--- config.mk ---
export PLATFORM = ihp-sg13g2
export DESIGN_NAME = lcd_fb_arbiter
export DESIGN_NICKNAME = d
export VERILOG_FILES = /design/src/rtl/lcd_fb_pkg.sv /design/src/rtl/lcd_fb_addr.sv /design/src/rtl/lcd_fb_arbiter.sv
export SDC_FILE = /design/constraint.sdc
export NUM_CORES = 1
export LEC_CHECK = 0
export BUFFER_PORTS_ARGS = -buffer_cell sg13g2_buf_2
export CAP_MARGIN = 20
export CORE_MARGIN = 35
export CORE_UTILIZATION = 50
export DETAILED_ROUTE_END_ITERATION = 7
export MAX_ROUTING_LAYER = Metal4
export PLACE_DENSITY = 0.76
export SKIP_CTS_REPAIR_TIMING = 1
export SYNTH_ARGS = -nofsm -noshare
export SYNTH_HDL_FRONTEND = slang
export SYNTH_SLANG_ARGS = --single-unit
--- constraint.sdc ---
create_clock -name clk -period 2.7 [get_ports clk]
set_input_delay 0.135 -clock clk [delete_from_list [all_inputs] [get_ports clk]]
set_output_delay 0.135 -clock clk [all_outputs]
set_load 0.02 [all_outputs]
--- src/rtl/lcd_fb_pkg.sv ---
// Shared constants and types for the LCD framebuffer arbiter: geometry defaults,
// RGB565 colour constants and the arbiter state encoding.
package lcd_fb_pkg;

    localparam int FB_W_DEF        = 132;
    localparam int FB_H_DEF        = 162;
    localparam int ADDR_W_DEF      = 15;
    localparam int DATA_W_DEF      = 16;
    localparam int WR_MAX_WAIT_DEF = 8;

    localparam logic [15:0] BLACK   = 16'h0000;
    localparam logic [15:0] WHITE   = 16'hFFFF;
    localparam logic [15:0] RED     = 16'hF800;
    localparam logic [15:0] GREEN   = 16'h07E0;
    localparam logic [15:0] BLUE    = 16'h001F;
    localparam logic [15:0] YELLOW  = 16'hFFE0;
    localparam logic [15:0] MAGENTA = 16'hF81F;

    typedef enum logic {
        IDLE  = 1'b0,
        CLEAR = 1'b1
    } fb_state_e;

endpackage

--- src/rtl/lcd_fb_addr.sv ---
// Combinational pixel-coordinate decoder: linear address y*FB_W + x plus an
// in-range flag. Shared by the read and write paths of the arbiter.
module lcd_fb_addr #(
    parameter int FB_W   = 132,
    parameter int FB_H   = 162,
    parameter int ADDR_W = 15
) (
    input  logic [7:0]        x_i,
    input  logic [7:0]        y_i,
    output logic              in_range_o,
    output logic [ADDR_W-1:0] addr_o
);

    localparam logic [31:0]       W_LIM = FB_W;
    localparam logic [31:0]       H_LIM = FB_H;
    localparam logic [ADDR_W-1:0] W_A   = ADDR_W'(FB_W);

    logic [ADDR_W-1:0] x_ext;
    logic [ADDR_W-1:0] y_ext;

    assign x_ext      = ADDR_W'(x_i);
    assign y_ext      = ADDR_W'(y_i);
    assign in_range_o = ({24'd0, x_i} < W_LIM) && ({24'd0, y_i} < H_LIM);
    assign addr_o     = (y_ext * W_A) + x_ext;

endmodule

--- src/rtl/lcd_fb_arbiter.sv ---
// Single-port RGB565 framebuffer arbiter: scan reader (priority, fixed 2-edge latency),
// drawing-engine writer (valid/ready with anti-starvation slot) and full-screen clear.
module lcd_fb_arbiter
    import lcd_fb_pkg::*;
#(
    parameter int                 FB_W        = FB_W_DEF,
    parameter int                 FB_H        = FB_H_DEF,
    parameter int                 ADDR_W      = ADDR_W_DEF,
    parameter int                 DATA_W      = DATA_W_DEF,
    parameter int                 WR_MAX_WAIT = WR_MAX_WAIT_DEF,
    parameter logic [DATA_W-1:0]  BG_COLOR    = DATA_W'(BLACK)
) (
    input  logic              clk,
    input  logic              rst_n,
    input  logic              rd_valid_i,
    output logic              rd_ready_o,
    input  logic [7:0]        rd_x_i,
    input  logic [7:0]        rd_y_i,
    output logic [DATA_W-1:0] rd_data_o,
    output logic              rd_data_vld_o,
    input  logic              wr_valid_i,
    output logic              wr_ready_o,
    input  logic [7:0]        wr_x_i,
    input  logic [7:0]        wr_y_i,
    input  logic [DATA_W-1:0] wr_color_i,
    output logic              wr_err_o,
    input  logic              clr_start_i,
    input  logic [DATA_W-1:0] clr_color_i,
    output logic              clr_busy_o,
    output logic              clr_done_o,
    output logic [ADDR_W-1:0] ram_addr_o,
    output logic              ram_we_o,
    output logic [DATA_W-1:0] ram_wdata_o,
    input  logic [DATA_W-1:0] ram_rdata_i
);

    localparam int                CNT_W    = $clog2(WR_MAX_WAIT + 1);
    localparam logic [CNT_W-1:0]  WAIT_MAX = CNT_W'(WR_MAX_WAIT);
    localparam logic [ADDR_W-1:0] CLR_LAST = ADDR_W'(FB_W * FB_H - 1);

    fb_state_e         state_q;
    logic [CNT_W-1:0]  wait_q, wait_d;
    logic [ADDR_W-1:0] clr_cnt_q;
    logic [DATA_W-1:0] clr_color_q;
    logic              rd_p1_q, rd_p1_oor_q;
    logic              rd_vld_q, rd_oor_q;
    logic [ADDR_W-1:0] ram_addr_q;
    logic              ram_we_q;
    logic [DATA_W-1:0] ram_wdata_q;
    logic              wr_err_q;
    logic              clr_done_q;

    logic              rd_in_range, wr_in_range;
    logic [ADDR_W-1:0] rd_addr, wr_addr;
    logic              forced, rd_acc, wr_acc, clr_slot;

    lcd_fb_addr #(.FB_W(FB_W), .FB_H(FB_H), .ADDR_W(ADDR_W)) u_rd_addr (
        .x_i        (rd_x_i),
        .y_i        (rd_y_i),
        .in_range_o (rd_in_range),
        .addr_o     (rd_addr)
    );

    lcd_fb_addr #(.FB_W(FB_W), .FB_H(FB_H), .ADDR_W(ADDR_W)) u_wr_addr (
        .x_i        (wr_x_i),
        .y_i        (wr_y_i),
        .in_range_o (wr_in_range),
        .addr_o     (wr_addr)
    );

    // Ready signals deliberately ignore wr_valid so the writer never sees a combinational loop.
    assign forced     = (state_q == IDLE) && (wait_q >= WAIT_MAX);
    assign rd_ready_o = !forced;
    assign wr_ready_o = (state_q == IDLE) && (!rd_valid_i || forced);
    assign rd_acc     = rd_valid_i && rd_ready_o;
    assign wr_acc     = wr_valid_i && wr_ready_o;
    assign clr_slot   = (state_q == CLEAR) && !rd_acc;

    // Blocked-writer counter saturates so a long clear cannot wrap it.
    always_comb begin
        wait_d = wait_q;
        if (wr_acc) begin
            wait_d = '0;
        end else if (wr_valid_i && !wr_ready_o && (wait_q != WAIT_MAX)) begin
            wait_d = wait_q + 1'b1;
        end
    end

    always_ff @(posedge clk or negedge rst_n) begin
        if (!rst_n) begin
            state_q     <= IDLE;
            wait_q      <= '0;
            clr_cnt_q   <= '0;
            clr_color_q <= '0;
            rd_p1_q     <= 1'b0;
            rd_p1_oor_q <= 1'b0;
            rd_vld_q    <= 1'b0;
            rd_oor_q    <= 1'b0;
            ram_addr_q  <= '0;
            ram_we_q    <= 1'b0;
            ram_wdata_q <= '0;
            wr_err_q    <= 1'b0;
            clr_done_q  <= 1'b0;
        end else begin
            wait_q      <= wait_d;
            rd_p1_q     <= rd_acc;
            rd_p1_oor_q <= rd_acc && !rd_in_range;
            rd_vld_q    <= rd_p1_q;
            rd_oor_q    <= rd_p1_oor_q;
            ram_we_q    <= 1'b0;
            wr_err_q    <= 1'b0;
            clr_done_q  <= 1'b0;

            if (rd_acc) begin
                if (rd_in_range) begin
                    ram_addr_q <= rd_addr;
                end
            end else if (wr_acc) begin
                if (wr_in_range) begin
                    ram_we_q    <= 1'b1;
                    ram_addr_q  <= wr_addr;
                    ram_wdata_q <= wr_color_i;
                end else begin
                    wr_err_q <= 1'b1;
                end
            end else if (clr_slot) begin
                ram_we_q    <= 1'b1;
                ram_addr_q  <= clr_cnt_q;
                ram_wdata_q <= clr_color_q;
                clr_cnt_q   <= clr_cnt_q + 1'b1;
                if (clr_cnt_q == CLR_LAST) begin
                    clr_done_q <= 1'b1;
                    state_q    <= IDLE;
                end
            end

            // A clear request only counts while idle; a concurrent write still completes above.
            if ((state_q == IDLE) && clr_start_i) begin
                state_q     <= CLEAR;
                clr_cnt_q   <= '0;
                clr_color_q <= clr_color_i;
            end
        end
    end

    assign rd_data_vld_o = rd_vld_q;
    assign rd_data_o     = rd_oor_q ? BG_COLOR : ram_rdata_i;
    assign wr_err_o      = wr_err_q;
    assign clr_busy_o    = (state_q == CLEAR);
    assign clr_done_o    = clr_done_q;
    assign ram_addr_o    = ram_addr_q;
    assign ram_we_o      = ram_we_q;
    assign ram_wdata_o   = ram_wdata_q;

endmodule
== After elaboration in Yosys (flattened, before gate mapping) ==
Cells that the tools add are included.

* Bits in registers: 74
* Input bits: 85
* Output and inout bits: 54
* Word-level logic and storage cells: 90

* Add/sub/neg operators: 4
* $mul: 2
* $lt $le $gt $ge: 5
* Eq/ne operators: 7
* Mux-type cells: 31
* Bitwise operators: 2
* Reductions and logical operators: 26

{| class="wikitable"
|+ Operator list
! operator !! number
|-
| two-way mux 15 bit || 9
|-
| two-way mux 16 bit || 4
|-
| < comparator 8 bit (second input constant) || 4
|-
| adder 15 x 8 -> 15 bit || 2
|-
| multiplier 8 x 6 -> 13 bit (second input constant) || 2
|-
| two-way mux 1 bit || 16
|-
| adder 15 x 1 -> 15 bit (second input constant) || 1
|-
| equality test 15 bit (second input constant) || 1
|-
| logical AND 1 bit || 11
|-
| AND reduction 3 bit || 3
|-
| two-way mux 4 bit || 2
|-
| nonzero test 2 bit || 4
|-
| inequality test 2 x 1 -> 1 bit (second input constant) || 3
|-
| zero test 1 bit || 5
|-
| adder 4 x 1 -> 4 bit (second input constant) || 1
|-
| greater-or-equal comparator 4 bit (second input constant) || 1
|-
| inequality test 4 bit (second input constant) || 1
|-
| AND reduction 4 bit || 1
|-
| inequality test 3 x 2 -> 1 bit (second input constant) || 1
|-
| nonzero test 3 bit || 1
|-
| inequality test 2 bit (second input constant) || 1
|-
| inverter 1 bit || 2
|-
| logical OR 1 bit || 1
|}

== Logic depth before layout (Yosys ltp) ==
* Depth in word-level cells: 10
* Gate-level depth with buffers: 12
* Mapped depth without buffers: 10

== Modules after synthesis ==
Synthesis repeated with hierarchy kept, for this count alone.

* Cells, all modules: 530
* Area total of the unflattened synthesis: 8853.9 µm²

{| class="wikitable"
|+ By module, submodules not included
! module !! instances !! cells an instance !! area an instance (µm²) !! sequential area each (µm²)
|-
| lcd_fb_arbiter || 1 || 360 || 6861.9 || 3625.2
|-
| lcd_fb_addr || 2 || 85 || 996.0 || 0.0
|}

== Worst setup path before layout ==
No wires, ideal clock.

* Path type: reg-to-reg
* From: register state_q, in the netlist clr_busy_o
* To: register ram_addr_q[12], in the netlist ram_addr_o[12]
* Setup time: 128 ps
* Data arrival time: 1592 ps
* Data required time: 2572 ps
* Setup slack: 980 ps
* Cell stages (with the launch flop): 12
* Path buffers: 3
* Period minus slack after synthesis: 1720 ps
* Cell sequence: dfrbpq_1 -> buf_2 -> nand2b_1 -> nand2_1 -> inv_1 -> nor2_1 -> nand2_1 -> buf_1 -> buf_1 -> nor3_1 -> o21ai_1 -> a22oi_1

* Cells in the longest elaborated chain, start to end: 8
* Elaborated cells between the ends (all ways): 15
* Classes of those cells: 2 x eq/ne; 2 x mux; 1 x bitwise; 10 x reduce/logical

{| class="wikitable"
|+ Ends and longest elaborated chain
! item !! line !! RTL
|-
| start: declaration || lcd_fb_arbiter.sv:41 || <nowiki>fb_state_e state_q;</nowiki>
|-
| start signal: assignment || lcd_fb_arbiter.sv:91 || <nowiki>state_q <= IDLE;</nowiki>
|-
| start signal: assignment || lcd_fb_arbiter.sv:133 || <nowiki>state_q <= IDLE;</nowiki>
|-
| start signal: assignment || lcd_fb_arbiter.sv:139 || <nowiki>state_q <= CLEAR;</nowiki>
|-
| inverter 1 bit * || lcd_fb_arbiter.sv:72 || <nowiki>assign forced = (state_q == IDLE) && (wait_q >= WAIT_MAX);</nowiki>
|-
| logical AND 1 bit * || lcd_fb_arbiter.sv:72 ||
|-
| zero test 1 bit * || lcd_fb_arbiter.sv:73 || <nowiki>assign rd_ready_o = !forced;</nowiki>
|-
| named net rd_ready_o || lcd_fb_arbiter.sv:16 || <nowiki>output logic rd_ready_o,</nowiki>
|-
| logical AND 1 bit * || lcd_fb_arbiter.sv:75 || <nowiki>assign rd_acc = rd_valid_i && rd_ready_o;</nowiki>
|-
| zero test 1 bit || lcd_fb_arbiter.sv:77 || <nowiki>assign clr_slot = (state_q == CLEAR) && !rd_acc;</nowiki>
|-
| logical AND 1 bit || lcd_fb_arbiter.sv:77 ||
|-
| nonzero test 3 bit (no line) || -- ||
|-
| AND reduction 3 bit (no line) || -- ||
|-
| end signal: assignment || lcd_fb_arbiter.sv:116 || <nowiki>ram_addr_q <= rd_addr;</nowiki>
|-
| end signal: assignment || lcd_fb_arbiter.sv:121 || <nowiki>ram_addr_q <= wr_addr;</nowiki>
|-
| end signal: assignment || lcd_fb_arbiter.sv:128 || <nowiki>ram_addr_q <= clr_cnt_q;</nowiki>
|-
| end: declaration || lcd_fb_arbiter.sv:47 || <nowiki>logic [ADDR_W-1:0] ram_addr_q;</nowiki>
|}

Mark *: on every way through the listed nets, which the timed path passes. The rest lies on a longest branch.
A chain may end at the register's enable or synchronous reset.

== Worst setup path in the final report ==
* From: register state_q, in the netlist clr_busy_o
* To: register ram_addr_q[7], in the netlist ram_addr_o[7]

* Cells in the longest elaborated chain, start to end: 8
* Elaborated cells between the ends (all ways): 15
* Classes of those cells: 2 x eq/ne; 2 x mux; 1 x bitwise; 10 x reduce/logical

{| class="wikitable"
|+ Ends and longest elaborated chain
! item !! line
|-
| inverter 1 bit || lcd_fb_arbiter.sv:72, lcd_fb_arbiter.sv:74
|-
| logical AND 1 bit || lcd_fb_arbiter.sv:72
|-
| zero test 1 bit || lcd_fb_arbiter.sv:73
|-
| logical AND 1 bit || lcd_fb_arbiter.sv:75
|-
| zero test 1 bit || lcd_fb_arbiter.sv:77
|-
| logical AND 1 bit || lcd_fb_arbiter.sv:77
|-
| nonzero test 3 bit (no line) || --
|-
| AND reduction 3 bit (no line) || --
|}

Several ways; a longest one is shown, not always the timed one.

==> reports/metrics.cfg <==
[status]
status = finished, violations left
failed_checks = fanout limit

[detailed_routing]
first_pass_iters = 5
drc = 0
drtIter0Drc = 347
avgViaCountPerCell = 6.33
ant_nets = 0
dr_total_vias = 5008
avgRoutedWirePerCell_um = 29.2
routed_wl_mm = 23.1

[pwr]
p_clk_share_pct = 23.4
p_int_mw = 2.44
pwr_density_cell_mw_per_mm2 = 291
pwr-share-seq_pct = 56.7
p_leak_nw = 471
p_total_mw = 3.17
switching_share_pct = 22.9
vdd_drop_max_v = 0.00530
p_sw_mw = 0.727
comb_power_share_pct = 19.9

[floorplan]
dieWidth_um = 205
tap_cells = 0
die_area_mm2 = 0.0420
start_util_pct = 52.6
rows = 34
ios = 139
core_area_mm2 = 0.0173
die_h_um = 205

[layout]
n_fill_cell = 899
final_cells = 791
finalInstanceArea_mm2 = 0.0109
layout-drive-gt1-share_pct = 20.7
fin_nets = 872
layout-area-overhead-vs-synth_pct = 19.7
fin_util_pct = 62.9
multi_input_area_mm2 = 0.00482
antenna_cells = 0
seq_area_mm2 = 0.00363

[clock_network]
cts-htree-levels = 4
clock_latency_ns = 0.33
clock-sinks = 74
cts-root-buf = buf_4
path_clk_slew_ns = 0.03
cts_buffer_depth = 2
cts_made_buffers = 17
cts_tree = built

[grt]
grtUsageTotal_pct = 9.78
grt_pass1_wl_mm = 34.4
antenna_found_initial = 0
grt_pass1_vias = 4873
grt_max_degree = 17
overflow = 0

[setup_path]
crit_top_cell = nand2_1
cp_slowest_stage_delay_ns = 0.31
arrival_ns = 2.18
worstPathMaxFanout = 8
crit_chain = nand2b_1, nand2_1, inv_1, nor2_1, nand2_1, buf_1, nand2_1, nor2_1, a221oi_1, mux2_1
endpoint_kind = register
r2r_cells = 10
cp-start-kind = register
critPathKind = reg -> reg
worstPathRequired_ns = 2.91
cp_slowest_cell = nand2_1

[timing]
grt_setup_unrepaired = no
fmax_mhz = 506
hold_slack_ns = 0.00693
final.period_utilization_pct = 73.2
max_slew.worst_pin.slew_ns = 0.389
relSlewSlack_pct = 84.5
tns_ns = 0
drv_fanout = 1
finalCriticalPeriod_ns = 1.98
finalSetupViolCount = 0
slew_viol_final = 0
skew_ns = 0.00369
worst_slack_ns = 0.725
final-hold-violation-count = 0

[yosys]
syn-num-nets = 696
synth.avg_cell_area_um2 = 14.9
synthSimpleGateAreaFrac_pct = 21.8
synth_xor_area_share_pct = 9.24
yosysUniqueCellTypes = 35
synth_area_leader_cell = dfrbpq_1
syn_area_mm2 = 0.00911
netlist_instances = 611
ys_ff_latch = 74
yosysSeqAreaShare_pct = 39.8
synth_comb_area_leader = simple AND/OR/NAND/NOR gates
yosys-top-cells-area = dfrbpq_1 40%, xnor2_1 6.2%, a21oi_1 5.4%, o21ai_1 4.9%, nand2_1 4.9%
synth_mux_area_share_pct = 4.58
synth_top_area_share_pct = 39.8
ys_warn_count = 1
synth_compound_area_share_pct = 17.2

[place]
preCtsSetupSlack_ns = 0.697
placed_cells = 753
gp_congestion = 0.683
place_area_mm2 = 0.0102
port_buffers = 138
dp_hpwl_mm = 19.3

[hold_path]
hold_class = in -> reg
worstHoldPathCells = 2

[job]
drv_cap = 0

cells by family after synthesis:
kind of cell	Yosys count
and+or+nand+nor	226
AOI/OAI and AO/OA	152
buffers and inverters	78
DFF	74
xor gates and xnor gates	58
muxes	23
cells in the mapped netlist:
cell / number
xnor2_1: 39
buf_1: 24
nand3_1: 18
nor4_1: 8
nand3b_1: 4
nor4_2: 1
nor3_2: 1
a21oi_1: 54
nand2_1: 61
inv_1: 28
and4_1: 4
buf_4: 8
buf_8: 2
mux2_1: 23
nand4_1: 4
a21o_1: 11
and2_1: 27
o21ai_1: 49
buf_16: 1
nor2b_2: 1
buf_2: 15
and4_2: 1
nor3_1: 12
or4_1: 3
or2_1: 3
nor2b_1: 20
a21oi_2: 2
xor2_1: 19
a221oi_1: 20
a22oi_1: 16
nor2_2: 3
nor2_1: 41
dfrbpq_1: 74
and3_1: 4
nand2b_1: 10
metal layers:
metal   global-route usage [%]  routed length (um)
Metal2                    18.2               12600
Metal3                    10.9                9710
Metal4                       0                 834
Metal5                       -                   0
layout by cell type (no fill, tap or decap), types with 4 or more instances in the layout:
cell type and count:
buf_1 54, and2_1 27, a21oi_1 54, a221oi_1 20, nor3_1 12, mux2_1 23
dfrbpq_1 74, o21ai_1 49, inv_1 34, buf_8 16, nand3b_1 4, and4_1 4
nand4_1 4, nor2_1 41, nor4_1 8, dlygate4sd3_1 15, and3_1 4, xor2_1 19
nor2b_1 20, buf_2 138, nand2b_1 10, a22oi_1 16, a21o_1 11, nand2_1 61
nand3_1 18, xnor2_1 39
state kept, by name, indices dropped and copies added, names as in the netlist:
register and cells:
ram_wdata_o 16, clr_done_o 1, rd_p1_oor_q 1, rd_p1_q 1
clr_color_q 16, ram_addr_o 15, wait_q 4, rd_data_vld_o 1
clr_busy_o 1, clr_cnt_q 15, rd_oor_q 1, wr_err_o 1
ram_we_o 1
worst paths after layout:
check | from | slack [ns] | end
max | clr_busy_o | 0.72 | ram_addr_o[7]
min reg2reg | rd_p1_oor_q | 0.19 | rd_oor_q
min | clr_color_i[12] | 0.007 | clr_color_q[12]
max reg2reg | clr_busy_o | 0.72 | ram_addr_o[7]
max in group asynchronous | rst_n | 2.09 | clr_cnt_q[7]
min in group asynchronous | rst_n | 0.05 | ram_wdata_o[5]
power by group through the flow:
| stage | clock, mW | sequential (mW) | combinational [mW] |
|---|---|---|---|
| finish | 0.742 | 1.80 | 0.631 |
| global route | 0.791 | 1.81 | 0.692 |
| CTS | 0.751 | 1.80 | 0.621 |
| detailed placement | 0 | 1.81 | 0.618 |
| global placement | 0 | 1.81 | 0.603 |
| floorplan | 0 | 1.83 | 0.362 |
area by class of cell:
cell class / count / area share, %
Sequential cell: 74 / 33.2
Clock inverter: 6 / 0.299
Inverter: 28 / 1.40
Timing Repair Buffer: 207 / 17.3
Multi-Input combinational cell: 459 / 44.2
Clock buffer: 17 / 3.59
critical path, delay by kind of cell (launching register included):
family | cells | cell delay [ns]
buf+inv | 2 | 0.37
mux | 1 | 0.13
compound gates | 1 | 0.10
simple gates | 6 | 1.02
flops | 1 | 0.23
Power figures use the tool's default switching activity.
